Note: the PDK is modified. The flow below ran on IHP SG13G2 with a modified .lib file, in which the cells' delays, pin capacitances and power were randomly rescaled. The results are therefore not those of the original IHP SG13G2. The other PDK files (.lef, .gds, wire RC) are unchanged.

==> config.mk <==
export PLATFORM = ihp-sg13g2
export DESIGN_NAME = alu_operand_collector_flat
export DESIGN_NICKNAME = d
export VERILOG_FILES = /design/src/rtl/alu_pkg.sv /design/src/rtl/alu_operand_collector_if.sv /design/src/rtl/alu_opcol_timer.sv /design/src/rtl/alu_operand_collector.sv /design/src/flat_wrapper.sv
export SDC_FILE = /design/constraint.sdc
export NUM_CORES = 1
export LEC_CHECK = 0
export BUFFER_PORTS_ARGS = -buffer_cell sg13g2_buf_2
export CORE_MARGIN = 20
export CORE_UTILIZATION = 54
export CTS_CLUSTER_DIAMETER = 100
export CTS_CLUSTER_SIZE = 8
export DETAILED_ROUTE_END_ITERATION = 12
export LIB_FILES = /design/modified/sg13g2_stdcell_typ_1p20V_25C.lib
export PLACE_DENSITY = 0.87
export REMOVE_ABC_BUFFERS = 1
export SKIP_LAST_GASP = 1
export SLEW_MARGIN = 10
export SYNTH_ARGS = -nofsm -noshare
export SYNTH_HDL_FRONTEND = slang
export SYNTH_SLANG_ARGS = --single-unit
==> constraint.sdc <==
create_clock -name clk -period 2.3 [get_ports clk]
set_input_delay 0.345 -clock clk [delete_from_list [all_inputs] [get_ports clk]]
set_output_delay 0.345 -clock clk [all_outputs]
set_load 0.01 [all_outputs]
==> src/rtl/alu_pkg.sv <==
// alu_pkg: shared types and widths for the ALU operand collector.
//   DW/CW       operand and command widths used by the collector and its interface
//   opcol_state_e collector FSM states
//   alu_op_t    one complete ALU operation as held by the collector
package alu_pkg;
  localparam int DW = 8;
  localparam int CW = 4;
  typedef enum logic [1:0] {IDLE, WAIT_A, WAIT_B, ISSUE} opcol_state_e;
  typedef struct packed {
    logic [DW-1:0] opa;
    logic [DW-1:0] opb;
    logic [CW-1:0] cmd;
    logic          mode;
  } alu_op_t;
endpackage

==> src/rtl/alu_operand_collector_if.sv <==
// alu_operand_collector_if: operand-in and operation-out handshake bundle.
//   in_valid[0]/[1]  OPA/OPB valid          in_opa/in_opb  operands
//   in_cmd/in_mode   command and mode       in_unary       command needs OPA only
//   in_ready         collector accepts      out_valid/out_ready  operation handshake
//   out_opa/out_opb/out_cmd/out_mode        collected operation
//   slave = collector side, master = upstream source plus ALU sink
interface alu_operand_collector_if;
  import alu_pkg::*;
  logic [1:0]    in_valid;
  logic [DW-1:0] in_opa;
  logic [DW-1:0] in_opb;
  logic [CW-1:0] in_cmd;
  logic          in_mode;
  logic          in_unary;
  logic          in_ready;
  logic          out_valid;
  logic          out_ready;
  logic [DW-1:0] out_opa;
  logic [DW-1:0] out_opb;
  logic [CW-1:0] out_cmd;
  logic          out_mode;
  modport slave (
    input  in_valid, in_opa, in_opb, in_cmd, in_mode, in_unary, out_ready,
    output in_ready, out_valid, out_opa, out_opb, out_cmd, out_mode
  );
  modport master (
    output in_valid, in_opa, in_opb, in_cmd, in_mode, in_unary, out_ready,
    input  in_ready, out_valid, out_opa, out_opb, out_cmd, out_mode
  );
endinterface

==> src/rtl/alu_opcol_timer.sv <==
// alu_opcol_timer: wait counter for the missing operand.
//   clk, rst (async, active-low), cen  clock enable
//   clr      restart from zero on the next enabled edge
//   en       count one enabled cycle
//   expired  counter has reached TIMEOUT-1
module alu_opcol_timer #(
  parameter int TIMEOUT = 16
) (
  input  logic clk,
  input  logic rst,
  input  logic cen,
  input  logic clr,
  input  logic en,
  output logic expired
);
  localparam int CNTW = $clog2(TIMEOUT);
  logic [CNTW-1:0] cnt;
  always_ff @(posedge clk or negedge rst)
    if (!rst) cnt <= '0;
    else if (cen) cnt <= clr ? '0 : en ? cnt + CNTW'(1) : cnt;
  assign expired = cnt == CNTW'(TIMEOUT - 1);
endmodule

==> src/rtl/alu_operand_collector.sv <==
// alu_operand_collector: gathers OPA/OPB/CMD/MODE and issues one ALU operation.
//   clk          rising-edge clock
//   rst          asynchronous, active-low reset
//   cen          clock enable; 0 freezes all state
//   bus          alu_operand_collector_if.slave (operand input + operation output)
//   timeout_err  one-cycle pulse when a partial operation is dropped
//   stat_issued / stat_timeouts  saturating event counters, only with ALU_OPCOL_STATS_EN
// DW/CW come from alu_pkg; TIMEOUT (>=2) is the wait budget in enabled cycles.
module alu_operand_collector
  import alu_pkg::*;
#(
  parameter int TIMEOUT = 16
) (
  input  logic                    clk,
  input  logic                    rst,
  input  logic                    cen,
  alu_operand_collector_if.slave  bus,
  output logic                    timeout_err
`ifdef ALU_OPCOL_STATS_EN
  ,
  output logic [15:0]             stat_issued,
  output logic [15:0]             stat_timeouts
`endif
);
  opcol_state_e state, state_nx;
  alu_op_t op, op_nx;
  logic waiting, expired, fire, drop;
  assign waiting = state == WAIT_A || state == WAIT_B;
  assign fire = state == ISSUE && bus.out_ready && cen;
  alu_opcol_timer #(.TIMEOUT(TIMEOUT)) u_timer (
    .clk(clk),
    .rst(rst),
    .cen(cen),
    .clr(!waiting),
    .en(waiting),
    .expired(expired)
  );
  always_ff @(posedge clk or negedge rst)
    if (!rst) begin
      state       <= IDLE;
      op          <= '0;
      timeout_err <= 1'b0;
    end else begin
      state       <= state_nx;
      op          <= op_nx;
      timeout_err <= cen ? drop : timeout_err;
    end
  // A unary op zeroes OPB at first capture, so no unary flag needs to be held.
  always_comb begin
    state_nx = state;
    op_nx    = op;
    drop     = 1'b0;
    if (cen)
      unique case (state)
        IDLE:
          if (bus.in_valid != 2'b00) begin
            op_nx.opa  = bus.in_valid[0] ? bus.in_opa : '0;
            op_nx.opb  = bus.in_valid[1] && !bus.in_unary ? bus.in_opb : '0;
            op_nx.cmd  = bus.in_cmd;
            op_nx.mode = bus.in_mode;
            state_nx   = bus.in_valid[0] && (bus.in_valid[1] || bus.in_unary) ? ISSUE :
                         bus.in_valid[0] ? WAIT_B : WAIT_A;
          end
        WAIT_B:
          if (bus.in_valid[1]) begin
            op_nx.opb = bus.in_opb;
            state_nx  = ISSUE;
          end else if (expired) begin
            op_nx    = '0;
            drop     = 1'b1;
            state_nx = IDLE;
          end
        WAIT_A:
          if (bus.in_valid[0]) begin
            op_nx.opa = bus.in_opa;
            state_nx  = ISSUE;
          end else if (expired) begin
            op_nx    = '0;
            drop     = 1'b1;
            state_nx = IDLE;
          end
        ISSUE:
          state_nx = bus.out_ready ? IDLE : ISSUE;
      endcase
  end
  // in_ready is forced low while reset is asserted so every output reads 0.
  assign bus.in_ready  = rst && state != ISSUE;
  assign bus.out_valid = state == ISSUE;
  assign bus.out_opa   = op.opa;
  assign bus.out_opb   = op.opb;
  assign bus.out_cmd   = op.cmd;
  assign bus.out_mode  = op.mode;
`ifdef ALU_OPCOL_STATS_EN
  always_ff @(posedge clk or negedge rst)
    if (!rst) begin
      stat_issued   <= '0;
      stat_timeouts <= '0;
    end else begin
      if (fire && stat_issued != 16'hFFFF) stat_issued <= stat_issued + 16'd1;
      if (drop && stat_timeouts != 16'hFFFF) stat_timeouts <= stat_timeouts + 16'd1;
    end
`else
  logic unused_fire;
  assign unused_fire = fire;
`endif
endmodule

==> src/flat_wrapper.sv <==
// flat-port wrapper written by rule: the top's interface ports become plain ports
module alu_operand_collector_flat import alu_pkg::*;
#(
  parameter int TIMEOUT = 16
)
  (clk, rst, cen, timeout_err, bus_in_valid, bus_in_opa, bus_in_opb, bus_in_cmd, bus_in_mode, bus_in_unary, bus_out_ready, bus_in_ready, bus_out_valid, bus_out_opa, bus_out_opb, bus_out_cmd, bus_out_mode);
  alu_operand_collector_if bus_i ();
  input  logic clk;
  input  logic rst;
  input  logic cen;
  output logic timeout_err;
  input wire logic [$bits(bus_i.in_valid)-1:0] bus_in_valid;
  input wire logic [$bits(bus_i.in_opa)-1:0] bus_in_opa;
  input wire logic [$bits(bus_i.in_opb)-1:0] bus_in_opb;
  input wire logic [$bits(bus_i.in_cmd)-1:0] bus_in_cmd;
  input wire logic [$bits(bus_i.in_mode)-1:0] bus_in_mode;
  input wire logic [$bits(bus_i.in_unary)-1:0] bus_in_unary;
  input wire logic [$bits(bus_i.out_ready)-1:0] bus_out_ready;
  output wire logic [$bits(bus_i.in_ready)-1:0] bus_in_ready;
  output wire logic [$bits(bus_i.out_valid)-1:0] bus_out_valid;
  output wire logic [$bits(bus_i.out_opa)-1:0] bus_out_opa;
  output wire logic [$bits(bus_i.out_opb)-1:0] bus_out_opb;
  output wire logic [$bits(bus_i.out_cmd)-1:0] bus_out_cmd;
  output wire logic [$bits(bus_i.out_mode)-1:0] bus_out_mode;
  assign bus_i.in_valid = bus_in_valid;
  assign bus_i.in_opa = bus_in_opa;
  assign bus_i.in_opb = bus_in_opb;
  assign bus_i.in_cmd = bus_in_cmd;
  assign bus_i.in_mode = bus_in_mode;
  assign bus_i.in_unary = bus_in_unary;
  assign bus_i.out_ready = bus_out_ready;
  assign bus_in_ready = bus_i.in_ready;
  assign bus_out_valid = bus_i.out_valid;
  assign bus_out_opa = bus_i.out_opa;
  assign bus_out_opb = bus_i.out_opb;
  assign bus_out_cmd = bus_i.out_cmd;
  assign bus_out_mode = bus_i.out_mode;
  alu_operand_collector #(.TIMEOUT(TIMEOUT)) u_core (.clk(clk), .rst(rst), .cen(cen), .bus(bus_i), .timeout_err(timeout_err));
endmodule
==> ihp-sg13g2_excerpts/config.mk <==
# From ihp-sg13g2/config.mk (excerpt)
# The design's config.mk overrides what is set with ?=.
export DONT_USE_CELLS += \
sg13g2_lgcp_1 \
sg13g2_sighold \
sg13g2_slgcp_1 \
sg13g2_dfrbp_2
export IO_PLACER_V ?= Metal2
export IO_PLACER_H ?= Metal3
export CORE_MARGIN ?= 17.5
export PLACE_DENSITY ?= 0.65
export MIN_ROUTING_LAYER    ?= Metal2
export MAX_ROUTING_LAYER    ?= Metal5
==> ihp-sg13g2_excerpts/tech.lef <==
# From ihp-sg13g2/lef/sg13g2_tech.lef (excerpt)
LAYER Metal2
  TYPE ROUTING ;
  DIRECTION VERTICAL ;
  PITCH 0.48 ;
  WIDTH 0.20 ;
END Metal2
LAYER Metal3
  TYPE ROUTING ;
  DIRECTION HORIZONTAL ;
  PITCH 0.42 ;
  WIDTH 0.20 ;
END Metal3
LAYER Metal4
  TYPE ROUTING ;
  DIRECTION VERTICAL ;
  PITCH 0.48 ;
  WIDTH 0.20 ;
END Metal4
LAYER Metal5
  TYPE ROUTING ;
  DIRECTION HORIZONTAL ;
  PITCH 0.42 ;
  WIDTH 0.20 ;
END Metal5
# From ihp-sg13g2/lef/sg13g2_stdcell.lef (excerpt)
SITE CoreSite
  CLASS CORE ;
  SIZE 0.48 BY 3.78 ;
END CoreSite
==> ihp-sg13g2_excerpts/setRC.tcl <==
# From ihp-sg13g2/setRC.tcl (excerpt)
# kohm/um and pF/um, for estimates until the routed wires are extracted.
set_layer_rc -layer Metal2 -resistance 2.53519E-03 -capacitance 1.69121E-04
set_layer_rc -layer Metal3 -resistance 1.54329E-03 -capacitance 1.82832E-04
set_layer_rc -layer Metal4 -resistance 6.31424E-04 -capacitance 1.66454E-04
set_layer_rc -layer Metal5 -resistance 6.84051E-04 -capacitance 8.57431E-05
set_wire_rc -signal -resistance 2.07259E-03 -capacitance 1.73072E-04
set_wire_rc -clock -resistance 2.48603E-03 -capacitance 1.44812E-04
==> ihp-sg13g2_excerpts/modified/cells.lib <==
/* Modified .lib (not the original IHP SG13G2 values) */
/* An excerpt, not the whole library; the values are the modified ones that the flow read. Cells:
   for some kinds of gate, the type with the most total area after synthesis (run 1). Some cells of
   the worst setup path after synthesis (run 1) are included. Delay tables are given for some arcs
   of that path, cut to the rows and columns near its slews and loads. Where several tables fit an
   arc's edges, the slowest sets its delay; tables that set no delay on this path are left out.
   Further tables are examples, with their first few index points only. Everything else is left out.
   */
/* /design/modified/sg13g2_stdcell_typ_1p20V_25C.lib (modified) */
library (sg13g2_stdcell_typ_1p20V_25C) {
  delay_model : table_lookup;
  capacitive_load_unit (1,pf);
  leakage_power_unit : "1pW";
  time_unit : "1ns";
  voltage_unit : "1V";
  input_threshold_pct_fall : 50;
  input_threshold_pct_rise : 50;
  nom_voltage : 1.2;
  output_threshold_pct_fall : 50;
  output_threshold_pct_rise : 50;
  slew_lower_threshold_pct_fall : 20;
  slew_lower_threshold_pct_rise : 20;
  slew_upper_threshold_pct_fall : 80;
  slew_upper_threshold_pct_rise : 80;
  power_lut_template (POWER_7x7ds1) {
    variable_1 : input_transition_time;
    variable_2 : total_output_net_capacitance;
  }
  lu_table_template (TIMING_DELAY_7x7ds1) {
    variable_1 : input_net_transition;
    variable_2 : total_output_net_capacitance;
  }
  power_lut_template (passive_POWER_7x1ds1) {
    variable_1 : input_transition_time;
  }
  cell (sg13g2_a21o_1) {
    area : 12.7008;
    cell_leakage_power : 392.574;
    pin (X) {
      direction : "output";
      function : "((A1*A2)+B1)";
      timing () {
        related_pin : "A2";
        timing_sense : positive_unate;
        timing_type : combinational;
        when : "!B1";
        cell_fall (TIMING_DELAY_7x7ds1) {
          index_1 ("0.174, 0.3294");
          index_2 ("0.001, 0.0234");
          values ( \
            "0.196548, 0.281686", \
            "0.238093, 0.32713" \
          );
        }
      }
      internal_power () {
        related_pin : "B1";
        rise_power (POWER_7x7ds1) {
          index_1 ("0.0186, 0.0966");
          index_2 ("0.001, 0.0234, 0.039");
          values ( \
            "0.00589555, 0.0062881, 0.00628945", \
            "0.00555971, 0.00589285, 0.00601934" \
          );
        }
      }
    }
    pin (A1) {
      direction : "input";
      capacitance : 0.00279911;
    }
    pin (A2) {
      direction : "input";
      capacitance : 0.00289156;
    }
    pin (B1) {
      direction : "input";
      capacitance : 0.00271058;
    }
  }
  cell (sg13g2_a22oi_1) {
    area : 10.8486;
    pin (Y) {
      direction : "output";
      function : "!((A1*A2)+(B1*B2))";
      timing () {
        related_pin : "B1";
        timing_sense : negative_unate;
        timing_type : combinational;
        when : "(A1 * !A2)";
        cell_rise (TIMING_DELAY_7x7ds1) {
          index_1 ("0.0186, 0.0966");
          index_2 ("0.001, 0.0234");
          values ( \
            "0.0729756, 0.242285", \
            "0.11212, 0.288291" \
          );
        }
      }
    }
    pin (A1) {
      direction : "input";
      capacitance : 0.00319672;
    }
    pin (A2) {
      direction : "input";
      capacitance : 0.00318856;
    }
    pin (B1) {
      direction : "input";
      capacitance : 0.00312901;
    }
    pin (B2) {
      direction : "input";
      capacitance : 0.00310585;
    }
  }
  cell (sg13g2_and2_1) {
    area : 9.072;
    cell_leakage_power : 243.57;
    pin (X) {
      direction : "output";
      function : "(A*B)";
      timing () {
        related_pin : "A";
        timing_sense : positive_unate;
        timing_type : combinational;
        cell_rise (TIMING_DELAY_7x7ds1) {
          index_1 ("0.0186, 0.0966, 0.174");
          index_2 ("0.001, 0.0234");
          values ( \
            "0.0609937, 0.124275", \
            "0.0906082, 0.154785", \
            "0.110042, 0.174979" \
          );
        }
      }
      internal_power () {
        related_pin : "B";
        rise_power (POWER_7x7ds1) {
          index_1 ("0.0186, 0.0966");
          index_2 ("0.001, 0.0234");
          values ( \
            "0.00969446, 0.0101938", \
            "0.00938861, 0.00983558" \
          );
        }
      }
    }
    pin (A) {
      direction : "input";
      capacitance : 0.00180522;
    }
    pin (B) {
      direction : "input";
      capacitance : 0.00180065;
    }
  }
  cell (sg13g2_buf_16) {
    area : 45.36;
    cell_leakage_power : 2105.79;
    pin (X) {
      direction : "output";
      function : "A";
      timing () {
        related_pin : "A";
        timing_sense : positive_unate;
        timing_type : combinational;
        cell_rise (TIMING_DELAY_7x7ds1) {
          index_1 ("0.0186, 0.0966");
          index_2 ("0.001, 0.3744, 0.624");
          values ( \
            "0.0408578, 0.0948577, 0.127022", \
            "0.0683353, 0.123206, 0.155303" \
          );
        }
      }
    }
    pin (A) {
      direction : "input";
      capacitance : 0.0122759;
    }
  }
  cell (sg13g2_dfrbpq_1) {
    area : 48.9888;
    cell_leakage_power : 750.459;
    pin (Q) {
      direction : "output";
      function : "IQ";
      timing () {
        related_pin : "CLK";
        timing_sense : non_unate;
        timing_type : rising_edge;
        cell_rise (TIMING_DELAY_7x7ds1) {
          index_1 ("0.0186, 0.0966, 0.174");
          index_2 ("0.001, 0.0234, 0.039");
          values ( \
            "0.15006, 0.212694, 0.254277", \
            "0.186128, 0.249314, 0.291009", \
            "0.21077, 0.27384, 0.315524" \
          );
        }
      }
    }
    pin (CLK) {
      direction : "input";
      capacitance : 0.00282507;
      internal_power () {
        rise_power (passive_POWER_7x1ds1) {
          index_1 ("0.0186, 0.0966, 0.174");
          values ( \
            "0.0148027, 0.0142851, 0.0143204" \
          );
        }
      }
    }
    pin (D) {
      direction : "input";
      capacitance : 0.00144801;
    }
    pin (RESET_B) {
      direction : "input";
      capacitance : 0.00518839;
    }
    ff (IQ,IQN) {
      clear : "RESET_B'";
      clocked_on : "CLK";
      next_state : "D";
    }
  }
  cell (sg13g2_inv_1) {
    area : 5.4432;
    cell_leakage_power : 125.376;
    pin (Y) {
      direction : "output";
      function : "!(A)";
      timing () {
        related_pin : "A";
        timing_sense : negative_unate;
        timing_type : combinational;
        cell_rise (TIMING_DELAY_7x7ds1) {
          index_1 ("0.0186, 0.0966, 0.174");
          index_2 ("0.001, 0.0234");
          values ( \
            "0.0162461, 0.0670686", \
            "0.0314684, 0.100629", \
            "0.0390728, 0.127214" \
          );
        }
      }
    }
    pin (A) {
      direction : "input";
      capacitance : 0.00203589;
    }
  }
  cell (sg13g2_nand2_1) {
    area : 7.2576;
    cell_leakage_power : 143.805;
    pin (Y) {
      direction : "output";
      function : "!(A*B)";
    }
    pin (A) {
      direction : "input";
      capacitance : 0.00265506;
    }
    pin (B) {
      direction : "input";
      capacitance : 0.00273987;
    }
  }
  cell (sg13g2_nand4_1) {
    area : 10.8864;
    pin (Y) {
      direction : "output";
      function : "!(A*B*C*D)";
      timing () {
        related_pin : "C";
        timing_sense : negative_unate;
        timing_type : combinational;
        cell_fall (TIMING_DELAY_7x7ds1) {
          index_1 ("0.0186, 0.0966");
          index_2 ("0.001, 0.0234, 0.039");
          values ( \
            "0.0918601, 0.298252, 0.44036", \
            "0.121614, 0.333038, 0.47563" \
          );
        }
      }
    }
    pin (A) {
      direction : "input";
      capacitance : 0.00264135;
    }
    pin (B) {
      direction : "input";
      capacitance : 0.00276951;
    }
    pin (C) {
      direction : "input";
      capacitance : 0.00278674;
    }
    pin (D) {
      direction : "input";
      capacitance : 0.00275939;
    }
  }
  cell (sg13g2_nor2_1) {
    area : 7.2576;
    cell_leakage_power : 155.067;
    pin (Y) {
      direction : "output";
      function : "!(A+B)";
    }
    pin (A) {
      direction : "input";
      capacitance : 0.00282783;
    }
    pin (B) {
      direction : "input";
      capacitance : 0.00271473;
    }
  }
  cell (sg13g2_nor2b_1) {
    area : 9.072;
    pin (Y) {
      direction : "output";
      function : "!(A+!B_N)";
      timing () {
        related_pin : "B_N";
        timing_sense : positive_unate;
        timing_type : combinational;
        cell_fall (TIMING_DELAY_7x7ds1) {
          index_1 ("0.0186, 0.0966");
          index_2 ("0.001, 0.0234");
          values ( \
            "0.0436072, 0.0835601", \
            "0.0683196, 0.109146" \
          );
        }
      }
    }
    pin (A) {
      direction : "input";
      capacitance : 0.00271884;
    }
    pin (B_N) {
      direction : "input";
      capacitance : 0.00210731;
    }
  }
  cell (sg13g2_o21ai_1) {
    area : 9.072;
    cell_leakage_power : 217.821;
    pin (Y) {
      direction : "output";
      function : "!((A1+A2)*B1)";
      timing () {
        related_pin : "A1";
        timing_sense : negative_unate;
        timing_type : combinational;
        cell_rise (TIMING_DELAY_7x7ds1) {
          index_1 ("0.0186, 0.0966");
          index_2 ("0.001, 0.0234, 0.039");
          values ( \
            "0.0594889, 0.199028, 0.294576", \
            "0.08486, 0.227868, 0.323668" \
          );
        }
      }
    }
    pin (A1) {
      direction : "input";
      capacitance : 0.00249495;
    }
    pin (A2) {
      direction : "input";
      capacitance : 0.00247204;
    }
    pin (B1) {
      direction : "input";
      capacitance : 0.00237513;
    }
  }
  cell (sg13g2_or4_1) {
    area : 14.5152;
    cell_leakage_power : 191.128;
    pin (X) {
      direction : "output";
      function : "(A+B+C+D)";
      timing () {
        related_pin : "A";
        timing_sense : positive_unate;
        timing_type : combinational;
        cell_rise (TIMING_DELAY_7x7ds1) {
          index_1 ("0.0186, 0.0966, 0.174");
          index_2 ("0.001, 0.0234");
          values ( \
            "0.055391, 0.112497", \
            "0.0907166, 0.147697", \
            "0.115127, 0.17312" \
          );
        }
      }
    }
    pin (A) {
      direction : "input";
      capacitance : 0.00274312;
    }
    pin (B) {
      direction : "input";
      capacitance : 0.00264698;
    }
    pin (C) {
      direction : "input";
      capacitance : 0.00261225;
    }
    pin (D) {
      direction : "input";
      capacitance : 0.00252523;
    }
  }
  cell (sg13g2_xnor2_1) {
    area : 14.5152;
    cell_leakage_power : 235.668;
    pin (Y) {
      direction : "output";
      function : "!(A^B)";
      timing () {
        related_pin : "A";
        timing_sense : non_unate;
        timing_type : combinational;
        cell_rise (TIMING_DELAY_7x7ds1) {
          index_1 ("0.0186, 0.0966, 0.174");
          index_2 ("0.001, 0.0234, 0.039");
          values ( \
            "0.0587478, 0.201328, 0.298455", \
            "0.0884928, 0.23607, 0.333589", \
            "0.106971, 0.266076, 0.364438" \
          );
        }
      }
    }
    pin (A) {
      direction : "input";
      capacitance : 0.00483474;
    }
    pin (B) {
      direction : "input";
      capacitance : 0.00437595;
    }
  }
}
Results with the modified .lib:
* Word level (Yosys, flattened, before mapping)
Index checks and enable logic that the tools add are counted.
** Word-level totals
- Flip-flop bits (word level) :: 28
- Bits of input ports :: 28
- Output and inout port bits :: 24
- Logic and storage cells :: 53
** Cells by class
- $add $sub $neg :: 1
- Eq/ne operators :: 8
- Muxes and demuxes :: 24
- Reduce and logical (&&, ||, !) cells :: 13
** Operators with widths (count)
- case mux 21 bit (3 select lines) :: 1
- 2-to-1 mux 21 bit :: 2
- 2-to-1 mux 8 bit :: 5
- 2-to-1 mux 2 bit :: 7
- 2-to-1 mux 13 bit :: 1
- case mux 2 bit (4 select lines) :: 1
- AND reduction 4 bit :: 2
- != test 2 bit (second input constant) :: 3
- 2-to-1 mux 5 bit :: 1
- AND reduction 5 bit :: 1
- adder 4 x 1 -> 4 bit (second input constant) :: 1
- == test 2 bit (second input constant) :: 2
- == test 4 bit (second input constant) :: 1
- 2-to-1 mux 1 bit :: 4
- 2-to-1 mux 4 bit :: 1
- logical AND 1 bit :: 3
- nonzero test 3 bit :: 1
- == test 2 x 1 -> 1 bit (second input constant) :: 1
- zero test 2 bit :: 1
- logical OR 1 bit :: 2
- != test 2 x 1 -> 1 bit (second input constant) :: 1
- case mux 1 bit (2 select lines) :: 1
- AND reduction 2 bit :: 1
- nonzero test 2 bit :: 1
- zero test 1 bit :: 1

* Longest topological paths before layout
Gate-level depths: netlist (run 1).
- Depth after elaboration :: 5
- Depth in mapped cells :: 6
- Depth with buffers taken out :: 4

* By module
A second synthesis (run 1) with hierarchy kept.
** Unflattened totals
- Cell total of the unflattened synthesis :: 151
- Area total of the unflattened synthesis :: 2545.3 um^2
** By module, submodules not included
- alu_operand_collector :: times used 1, cells each 124, area each 2133.4 um^2, sequential area each 1175.7 um^2
- alu_opcol_timer :: times used 1, cells each 27, area each 411.9 um^2, sequential area each 196.0 um^2

* Worst setup path after synthesis (run 1)
Ideal clock, no wire load.
- Path kind :: input port to flip-flop
- Start :: in bus_in_valid[0]
- End :: reg u_core.op, in the netlist u_core.bus.out_cmd[0]
- Setup time :: 0.118 ns
- Arrival time :: 0.957 ns
- Required time :: 2.182 ns
- Slack :: 1.225 ns
- Stages :: 4
- Buffers on the path :: 0
- Cell sequence :: nor2b_1 -> a22oi_1 -> nand4_1 -> a21o_1
** Between the ends
- Longest elaborated chain between the ends :: 3
- Elaborated cells between the ends (all ways) :: 4
- Classes of those cells :: eq/ne (2); reduce/logical (2)
** RTL lines
- start: declaration :: RTL line flat_wrapper.sv:12 : input wire logic [$bits(bus_i.in_valid)-1:0] bus_in_valid;
- nonzero test 2 bit :: RTL line alu_operand_collector.sv:56 : if (bus.in_valid != 2'b00) begin
- != test 2 x 1 -> 1 bit (no line)
- AND reduction 5 bit (no line) (*)
- end signal: assignment :: RTL line alu_operand_collector.sv:45 : op <= op_nx;
- end: declaration :: RTL line alu_operand_collector.sv:26 : alu_op_t op, op_nx;
Every way passes the cells marked *; elsewhere a longest branch is shown, timed or not.
A chain may end at the register's enable or synchronous reset.

* Worst setup path in the final report (run 1)
- Start :: reg u_core.state[1]
- End :: reg u_core.op, in the netlist u_core.bus.out_mode
** Between the ends
- Longest elaborated chain between the ends :: 3
- Elaborated cells between the ends (all ways) :: 9
- Classes of those cells :: eq/ne (5); mux (1); reduce/logical (3)
** RTL lines
- start: declaration :: RTL line alu_operand_collector.sv:25 : opcol_state_e state, state_nx;
- start signal: assignment :: RTL line alu_operand_collector.sv:44 : state <= state_nx;
- == test 2 x 1 -> 1 bit (tied with other cells) :: RTL line alu_operand_collector.sv:54 : unique case (state)
- != test 2 bit (no line) (tied with other cells)
- AND reduction 5 bit (no line)
Parallel ways exist; a longest one is shown, timed or not.

* Use of the excerpt's cells after synthesis (run 1)
** Cells by type
- dfrbpq_1 :: count 28, area of all instances 1371.7 um^2
- a21o_1 :: count 13, area of all instances 165.1 um^2
- and2_1 :: count 16, area of all instances 145.2 um^2
- nor2_1 :: count 19, area of all instances 137.9 um^2
- o21ai_1 :: count 10, area of all instances 90.7 um^2
- a22oi_1 :: count 6, area of all instances 65.1 um^2
- nand2_1 :: count 7, area of all instances 50.8 um^2
- buf_16 :: count 1, area of all instances 45.4 um^2
- inv_1 :: count 5, area of all instances 27.2 um^2
- nor2b_1 :: count 3, area of all instances 27.2 um^2
- nand4_1 :: count 2, area of all instances 21.8 um^2
- or4_1 :: count 1, area of all instances 14.5 um^2
- xnor2_1 :: count 1, area of all instances 14.5 um^2
- types not in the excerpt (11) :: count 28, area of all instances 275.8 um^2
- all cells :: count 140, area of all instances 2452.8 um^2

* Cell delays on the worst setup path before layout (run 1)
Ideal clock, no wire load.
** Start of the path
- Path kind :: input port to flip-flop
- Arrival at the input port :: 0.3450 ns
** Arc by arc
- nor2b_1 :: pins B_N to Y, transitions fall to fall, input slew 0.0000 ns, load capacitance 0.0135 pF, arc delay 0.0598 ns, arrival at the output 0.4048 ns
- a22oi_1 :: pins B1 to Y, transitions fall to rise, input slew 0.0417 ns, load capacitance 0.0029 pF, arc delay 0.0990 ns, arrival at the output 0.5038 ns
- nand4_1 :: pins C to Y, transitions rise to fall, input slew 0.0868 ns, load capacitance 0.0142 pF, arc delay 0.2424 ns, arrival at the output 0.7462 ns
- a21o_1 :: pins A2 to X, transitions fall to fall, input slew 0.2212 ns, load capacitance 0.0015 pF, arc delay 0.2109 ns, arrival at the output 0.9571 ns
** End of the path
- Arrival time :: 0.9571 ns
- Required time :: 2.1822 ns
- Slack :: 1.2250 ns

Results with the modified .lib:
==> impl_results.md, run 1 <==
* Area growth from synthesis to layout at 19.2%
* Fin Setup TNS at 0 ns
* Root buffer selected by CTS: buf_2
* Final worst path period need at roughly 1.2 ns
* DIE AREA at ~12000 µm²
* Skew final at between 0.002 and 0.0025 ns
* Metal2 Routed Length at ~2800 µm
* Period utilization at 0.518
* Tap Count at 0
* First-pass GRT wire length at roughly 7600 µm
* Hold WC Path Type: reg -> reg
* P_int at between 1500 and 2000 µW
* CTS tree: done
* R2r worst-path depth at 4
* Final hold violations at 0
* Routed wire length at about 5000 µm
* WS Path Type: reg -> reg
* Worst-path clk slew at 0.05 ns
* Post-synthesis compound-gate area fraction at 0.142
* Slew Limit Fails at 0
* Ys Warns at 1
* Clock Power Share at 0.065
* GRT Metal2 Usage at 0.163
* Synth top area share at 0.559
* CP required at around 2.3 ns
* Reg area at 1370 µm²
* Max Cap Viol at 0
* IO Pins at 52
* Top-count cell post-synth: dfrbpq_1
* CTS Buf Count at 5
* Buf/Inv on CP at 0
* Total number of H-tree levels at 2
* Slew headroom at 0.853
* Worst r2r src: u_core.state[1]
* Port bufs at 51
* Layout cell share with drive strength beyond 1 at 0.294
* Drt pass-1 iters at 4
* Hold WS at 0.275 ns
* Main combinational cell family by area after synthesis: simple AND/OR/NAND/NOR gates
* Metal3 WL at 2120 µm
* Power per Cell Area at around 670 nW/µm²
* Multi-input gate area at 958 µm²
* Metal4 usage at 0.000867
* Levels on crit path at 4
* Post-synth top cells: dfrbpq_1 (28), nor2_1 (19), and2_1 (16)
* Post-DRT Antenna Nets at 0
* GR peak layer: Metal2
* CP max FO at 7
* DR WL/cell at 25.6 µm
* Cells after Synth at 140
* Final setup fails at 0
* Final nets at roughly 230
* Maximum VDD drop at between 4000 and 5000 µV
* Seq/Total Area, Yosys at 0.559
* Crit path launch type: register
* RSZ-0062 raised after global routing: false
* Reg power frac at 0.686
* Cell row count at 17
* GRT overflow at 0
* Worst-Skew Late Latency at ~0.14 ns
* Synth Register Bits at 28
* Detailed Route Iter0 Violations at 51
* Mux contribution to synthesized area at 0
* Die X at between 100 and 150 µm
* Simple-gate share of the synthesized area at 0.243
* Combinational Power Share at 0.250
* Drc violations at 0
* Synth Area per Inst at 17.5 µm²
* Core Area at approximately 4300 µm²
* Starting density of the core at 0.568
* Status: completed
* Vias at about 1.1k
* Final Wtd Congestion at between 0.4 and 0.5
* Largest net degree at the start of global routing at 9
* Fillers at between 200 and 250
* N_diodes at 0
* Switching share of power at 0.219
* Final HPWL DP at 4140 µm
* F_max at around 840 MHz
* Post-CTS setup buffers at 0
* Worst path top cell family by delay: simple AND/OR/NAND/NOR gates
* Vias in the first global route at approximately 1.2k
* Antenna violations before repair at 0
* Post-CTS Resized at 0
* Main flop type after synthesis: dfrbpq_1
* Max-fanout violation count at 0
* Syn Std Cell Area at 2450 µm²
* Synth unique cells at 24
* Hold_buf cts at 0
* Critical path startpoint: u_core.state[1]
* Cell accounting for the most synthesized area: dfrbpq_1
* Metal4 Wirelength at 80 µm
* Clock sinks at 28
* Max incr delay on CP at 0.29 ns
* CTS Buffer Depth at 2
* Worst Setup EP: u_core.bus.out_mode
* Crit. End Element: register
* Worst path slowest cell: nand4_1
* Worst slew pin tran at roughly 0.37 ns
* WP data arrival at approximately 1.2 ns
* Switching power at 426 µW
* Synth top area cells: dfrbpq_1 (56%), a21o_1 (6.7%), and2_1 (5.9%)
* Gr usage total at 0.0627
* XOR/XNOR share of the synthesized area at 0.00592
* R2r setup slk at between 1 and 1.5 ns
* R2R Path End: u_core.bus.out_mode
* Leak pwr at roughly 0.19 µW
* Die height at ~110 µm
* Grt Metal3 use at 0.0956
* Critical-path cell list: xnor2_1 > or2_2 > nand4_1 > a21o_1
* Routed vias/inst at about 5.8
-- power by group through the flow --
stage	combinational [µW]	clock (µW)	sequential, µW
CTS	492	128	1330
floorplan	240	0	1380
finish	485	126	1330
global route	539	144	1350
detailed placement	491	0	1350
global placement	471	0	1330
-- registers in the layout, indices dropped and copies added, names as in the netlist --
register	count
u_core.timeout_err	1
u_core.bus.out_opb	8
u_core.bus.out_opa	8
u_core.u_timer.cnt	4
u_core.bus.out_cmd	4
u_core.state	2
u_core.bus.out_mode	1
-- worst reg2reg max path: stages, from the launching register on --
cell,delay [ns]
dfrbpq_1,0.25
xnor2_1,0.19
or2_2,0.12
nand4_1,0.29
a21o_1,0.24
-- layout make-up --
class,count,share of cell area
sequential,28,0.469
multi-input combinational,100,0.328
clock buffer,5,0.0155
inverter,5,0.00931
timing repair buffer,59,0.178
-- placed cells by master (no fill, tap or decap) --
cell      Yosys  final
buf_2         0     56
nand2_1       7      7
nand4_1       2      2
and4_2        1      1
and3_1        1      1
a21o_1       13     13
xnor2_1       1      1
a22oi_1       6      6
or4_1         1      1
dfrbpq_1     28     28
nand2b_1      3      3
inv_1         5      5
and4_1        1      1
buf_1         5      8
o21ai_1      10     10
nand3b_1      1      1
nor2b_1       3      3
a21oi_1       3      3
or2_2         1      1
nor4_1        2      2
nor3_1        9      9
and2_1       16     16
nor2_1       19     19
-- through the flow --
| step | area, µm² | util | total power, µW | cells | worst slack, ns |
|---|---|---|---|---|---|
| after floorplan | 2360 | - | 1620 | 133 | 1.21 |
| after global placement | 2880 | 0.666 | 1810 | 192 | 1.09 |
| after detailed placement | 2880 | 0.666 | 1840 | 192 | 1.03 |
| after CTS | 2920 | 0.677 | 1950 | 197 | 1.12 |
| after global routing | 2920 | 0.677 | 2030 | 197 | 1.02 |
| final | 2920 | 0.677 | 1940 | 197 | 1.11 |
-- worst min path at each step --
| stage | slack [ns] | start | endpoint | cells after the start |
|---|---|---|---|---|
| floorplan | 0.25 | u_core.u_timer.cnt[3] | u_core.u_timer.cnt[3] | 2 |
| global placement | 0.26 | u_core.bus.out_opa[2] | u_core.bus.out_opa[2] | 2 |
| detailed placement | 0.26 | u_core.bus.out_opa[2] | u_core.bus.out_opa[2] | 2 |
| CTS | 0.27 | u_core.bus.out_opa[2] | u_core.bus.out_opa[2] | 2 |
| global route | 0.29 | u_core.bus.out_opa[4] | u_core.bus.out_opa[4] | 2 |
| finish | 0.28 | u_core.bus.out_opa[2] | u_core.bus.out_opa[2] | 2 |
-- kinds of logic after synthesis --
group           Yosys count
compound gates           32
xor+xnor                  1
simple gates             67
buf+inv                  12
flops                    28
-- routing by layer --
metal | vias to the layer above | part of all wire
Metal1 | 615 | -
Metal2 | 515 | 0.56
Metal3 | 18 | 0.42
Metal4 | 0 | 0.016
Metal5 | - | 0
(Power assumes the default switching activity.)
==> run 2, diff against run 1 <==
ABC_AREA = 1   (was not set)
CORE_UTILIZATION = 53   (was 54)
PLACE_DENSITY = 0.83   (was 0.87)
clock period = 1.1 ns   (was 2.3 ns; I/O delays follow)
Results with the modified .lib:
==> impl_results.md, run 2 <==
* Ys Warns at 1
* WP data arrival at approximately 0.90 ns
* Max incr delay on CP at between 0.2 and 0.25 ns
* Hold_buf cts at 0
* N_diodes at 0
* Final nets at 317
* Post-CTS setup buffers at 0
* Layout cell share with drive strength beyond 1 at 0.279
* Worst slew pin tran at just over 0.2 ns
* Routed wire length at 5410 µm
* Starting density of the core at 0.581
* Synth unique cells at 15
* CP required at between 1 and 1.5 ns
* Reg power frac at 0.631
* Die height at around 110 µm
* Max-fanout violation count at 0
* Clock sinks at 28
* Commonest non-fill, non-tap cell in the layout: nor2_1
* Core Area at 5030 µm²
* Main flop type after synthesis: dfrbpq_1
* Worst path slowest cell: dfrbpq_1
* Clock Power Share at 0.077
* Final setup fails at 0
* Status: completed
* Seq/Total Area, Yosys at 0.469
* Synth Register Bits at 28
* Switching power at a little over 1000 µW
* Worst-Skew Late Latency at around 0.13 ns
* Vias at ~1.4k
* Root buffer selected by CTS: buf_4
* Gr usage total at 0.0609
* F_max at around 1100 MHz
* P_int at approximately 3200 µW
* CTS tree: done
* Reg area at 1370 µm²
* Drt pass-1 iters at 4
* IO Pins at 52
* Die X at roughly 110 µm
* Synth top area share at 0.469
* Cells after Synth at 223
* Leak pwr at 0.200 µW
* Largest net degree at the start of global routing at 9
* WS Path Type: reg -> reg
* Switching share of power at 0.247
* Port bufs at slightly above 50
* CTS Buffer Depth at 2
* Most frequent cells in the layout: nor2_1 (60), buf_2 (52), inv_1 (49), dfrbpq_1 (28), nor3_1 (24)
* Slew headroom at 0.919
* RSZ-0062 raised after global routing: false
* CP max FO at 8
* Drc violations at 0
* Final Wtd Congestion at roughly 0.51
* Slew Limit Fails at 0
* Maximum VDD drop at approximately 21000 µV
* Post-synth top cells: nor2_1 (60), inv_1 (49), dfrbpq_1 (28)
* Vias in the first global route at roughly 1.5k
* Cell accounting for the most synthesized area: dfrbpq_1
* Final hold violations at 0
* Critical-path cell list: nor2_1 > inv_2 > nor2_2 > nor3_2 > nand2b_1 > buf_1 > nor3_1 > nor2_2 > inv_2
* First-pass GRT wire length at around 8700 µm
* Routed vias/inst at between 4 and 5
* DIE AREA at roughly 13000 µm²
* Total number of H-tree levels at 2
* Antenna violations before repair at 0
* Syn Std Cell Area at 2920 µm²
* Detailed Route Iter0 Violations at ~100
* PnR Total Power at ~4200 µW
* Post-CTS Resized at 0
* DR WL/cell at between 15 and 20 µm
* Cell row count at 18
* Post-DRT Antenna Nets at 0
* Final HPWL DP at 4530 µm
* Crit. End Element: register
* Fillers at approximately 270
* GRT overflow at 0
* Tap Count at 0
* Power per Cell Area at about 1200 nW/µm²
* Multi-input gate area at approximately 1200 µm²
* Synth top area cells: dfrbpq_1 (47%), nor2_1 (15%), inv_1 (9.1%)
* Worst-path clk slew at around 0.04 ns
* Combinational Power Share at 0.292
* Area growth from synthesis to layout at 20.1%
* Crit path launch type: register
* Fin Setup TNS at 0 ns
* Max Cap Viol at 0
* Period utilization at 0.794
* Synth Area per Inst at roughly 13 µm²
* Hold WC Path Type: in -> reg
* Top-count cell post-synth: nor2_1
* CTS Buf Count at 5
* Skew final at 0.00547 ns
* Final worst path period need at between 0.8 and 0.9 ns
[run 2: cell count changes after synthesis, sizes merged, moves of 6 or more]
| cell | before | now |
|---|---|---|
| and3 | 1 | 8 |
| inv | 5 | 56 |
| buf | 7 | 1 |
| a22oi | 6 | 0 |
| nand2 | 7 | 1 |
| nor3 | 9 | 26 |
| nor2 | 19 | 73 |
| nor2b | 3 | 23 |
| and2 | 16 | 0 |
| o21ai | 10 | 1 |
| a21o | 13 | 0 |
[run 2: metal layers]
metal / routed length, µm / GRT usage / share of wire / up-vias
Metal5: 0 / 0 / 0 / -
Metal4: 78 / 0 / 0.014 / 0
Metal3: 2410 / 0.0991 / 0.45 / 17
Metal2: 2910 / 0.151 / 0.54 / 553
Metal1: - / - / - / 812
[run 2: kinds of logic (layout without fill, tap and decap cells)]
| kind of cell | count (synthesis) | in the layout | synth area share |
|---|---|---|---|
| compound gates | 5 | 5 | 0.0155 |
| buf+inv | 57 | 121 | 0.116 |
| flops | 28 | 28 | 0.469 |
| simple gates | 133 | 133 | 0.399 |
[run 2: through the flow]
stage	std cells	util	setup WS [ns]	cell area (µm²)	hold slack, ns
floorplan	222	-	0.241	2910	0.252
global placement	282	0.684	0.266	3440	0.250
detailed placement	282	0.684	0.235	3440	0.251
CTS	287	0.698	0.224	3510	0.180
global route	287	0.698	0.148	3510	0.185
finish	287	0.698	0.227	3510	0.185
[run 2: final timing paths]
check / from / end / slack (ns) / depth (start not counted)
max in group asynchronous: rst / u_core.bus.out_cmd[1] / 0.58 / 3
setup reg to reg: u_core.state[1] / u_core.bus.out_opb[4] / 0.23 / 9
hold reg to reg: u_core.timeout_err / u_core.timeout_err / 0.26 / 2
hold / removal: cen / u_core.timeout_err / 0.19 / 3
min in group asynchronous: rst / u_core.bus.out_opb[5] / 0.22 / 1
setup / recovery: u_core.state[1] / u_core.bus.out_opb[4] / 0.23 / 9
[run 2: power groups by stage]
stage	clock network (µW)	registers [µW]	logic, µW
finish	325	2650	1220
floorplan	0	2720	750
global placement	0	2660	1220
CTS	343	2650	1250
detailed placement	0	2670	1240
global route	375	2680	1420
[run 2: cell type report]
class | instances | share of cell area
multi-input combinational | 138 | 0.345
sequential | 28 | 0.391
timing repair buffer | 60 | 0.151
inverter | 56 | 0.0925
clock buffer | 5 | 0.0207
[run 2: worst max-delay path: cells and delay by family (launching register included)]
family,cells,cell delay (ns)
flip-flops,1,0.23
AND/OR/NAND/NOR,6,0.39
buffers and inverters,3,0.16
==> run 3, diff against run 2 <==
clock period = 0.9 ns   (was 1.1 ns; I/O delays follow)
Results with the modified .lib:
==> impl_results.md, run 3 (synthesis results as in run 2) <==
* Status: completed
* Crit. End Element: register
* R2r setup slk at 0.07 ns
* Routed wire length at ~5500 µm
* Final WS setup at about 0.066 ns
* Crit path launch type: register
* CTS Buf Count at 5
* Skew final at roughly 0.0013 ns
* Clock sinks at 28
* Hold_buf cts at 0
* CP required at 0.93 ns
* Worst slack at placement at about 0.068 ns
* Post-CTS Resized at 0
* Max incr delay on CP at around 0.21 ns
* CTS Buffer Depth at 2
* Detailed Route Iter0 Violations at 68
* Hold WC Path Type: in -> reg
* Worst r2r src: u_core.state[0]
* R2r worst-path depth at 9
* Final HPWL DP at around 4500 µm
* Slew headroom at 0.918
* Period utilization at 0.926
* Final Wtd Congestion at about 0.5
* Fillers at between 200 and 250
* Power per Cell Area at roughly 1500 nW/µm²
* Antenna violations before repair at 0
* Max Cap Viol at 0
* Area growth from synthesis to layout at 20.9%
* CP max FO at 8
* WP data arrival at about 0.86 ns
* Worst-Skew Late Latency at roughly 0.13 ns
* Vias at ~1.4k
* Commonest non-fill, non-tap cell in the layout: nor2_1
* Critical-path cell list: nor2_1 > inv_2 > nor2_2 > nor3_2 > nand2b_1 > buf_1 > nor3_1 > nor2_2 > inv_2
* Most frequent cells in the layout: nor2_1 (60), buf_2 (51), inv_1 (49), dfrbpq_1 (27), nor3_1 (24)
* First-pass GRT wire length at 8580 µm
* Gr usage total at 0.0606
* Worst-path clk slew at about 0.030 ns
* Worst path slowest cell: dfrbpq_1
* Largest net degree at the start of global routing at 9
* WS Path Type: reg -> reg
* Vias in the first global route at 1456
* Final nets at between 300 and 400
* DR WL/cell at around 19 µm
* Port bufs at about 50
* Leak pwr at about 0.21 µW
* Critical path startpoint: u_core.state[0]
* Worst Setup EP: u_core.bus.out_opb[4]
* N_diodes at 0
* Worst slew pin tran at a little over 0.2 ns
* Tap Count at 0
* Total number of H-tree levels at 2
* Fin Setup TNS at 0 ns
* Post-DRT Antenna Nets at 0
* Final worst path period need at between 0.8 and 0.9 ns
* Layout cell share with drive strength beyond 1 at 0.276
* IO Pins at 52
* Die X at around 110 µm
* Root buffer selected by CTS: buf_4
* R2R Path End: u_core.bus.out_opb[4]
* CTS tree: done
* Die height at 114 µm
* Starting density of the core at 0.581
* Max-fanout violation count at 0
* Routed vias/inst at between 4 and 5
* Final setup fails at 0
* Post-CTS setup buffers at 0
* Cell row count at 18
* Slew Limit Fails at 0
* Final hold violations at 0
* GRT overflow at 0
* Drt pass-1 iters at 4
* F_max at around 1200 MHz
* Core Area at 5030 µm²
* DIE AREA at 13100 µm²
* Drc violations at 0
* Maximum VDD drop at 12600 µV
[run 3: area by class of cell]
type	count	area, µm²	share of cell area
clock buffers	5	72.6	0.0205
inverters	56	325	0.0919
multi-input cells	138	1210	0.343
flip-flops and latches	28	1370	0.389
repair buffers	63	550	0.156
[run 3: how the worst min path moves through the flow]
| stage | startpoint | end | slack, ns | cells past startpoint |
|---|---|---|---|---|
| after floorplan | cen | u_core.u_timer.cnt[3] | 0.22 | 1 |
| after global placement | u_core.timeout_err | u_core.timeout_err | 0.25 | 2 |
| after detailed placement | u_core.timeout_err | u_core.timeout_err | 0.26 | 2 |
| after CTS | cen | u_core.timeout_err | 0.16 | 3 |
| after global routing | cen | u_core.timeout_err | 0.16 | 3 |
| final | cen | u_core.timeout_err | 0.16 | 3 |
[run 3: critical path: cells and delay by family (launching register included)]
kind | cells | cell delay (ns)
simple gates | 6 | 0.37
flops | 1 | 0.21
buf+inv | 3 | 0.16
[run 3: per-stage QoR]
stage | instances | cell area (µm²) | util | hold slack, ns | total power, µW
2_1_floorplan | 222 | 2910 | - | 0.222 | 4240
3_3_place_gp | 285 | 3460 | 0.688 | 0.250 | 4740
3_5_place_dp | 285 | 3460 | 0.688 | 0.255 | 4810
4_1_cts | 290 | 3530 | 0.702 | 0.159 | 5210
5_1_grt | 290 | 3530 | 0.702 | 0.160 | 5500
6_report | 290 | 3530 | 0.702 | 0.164 | 5160
[run 3: where the power goes]
group	switching (µW)	internal [µW]
registers	133	3110
clock network	237	161
logic	913	606
[run 3: metal layers]
metal / part of all wire / wire length, µm / track usage
Metal2: 0.56 / 3070 / 0.164
Metal3: 0.42 / 2290 / 0.0883
Metal4: 0.017 / 91 / 0
Metal5: 0 / 0 / 0
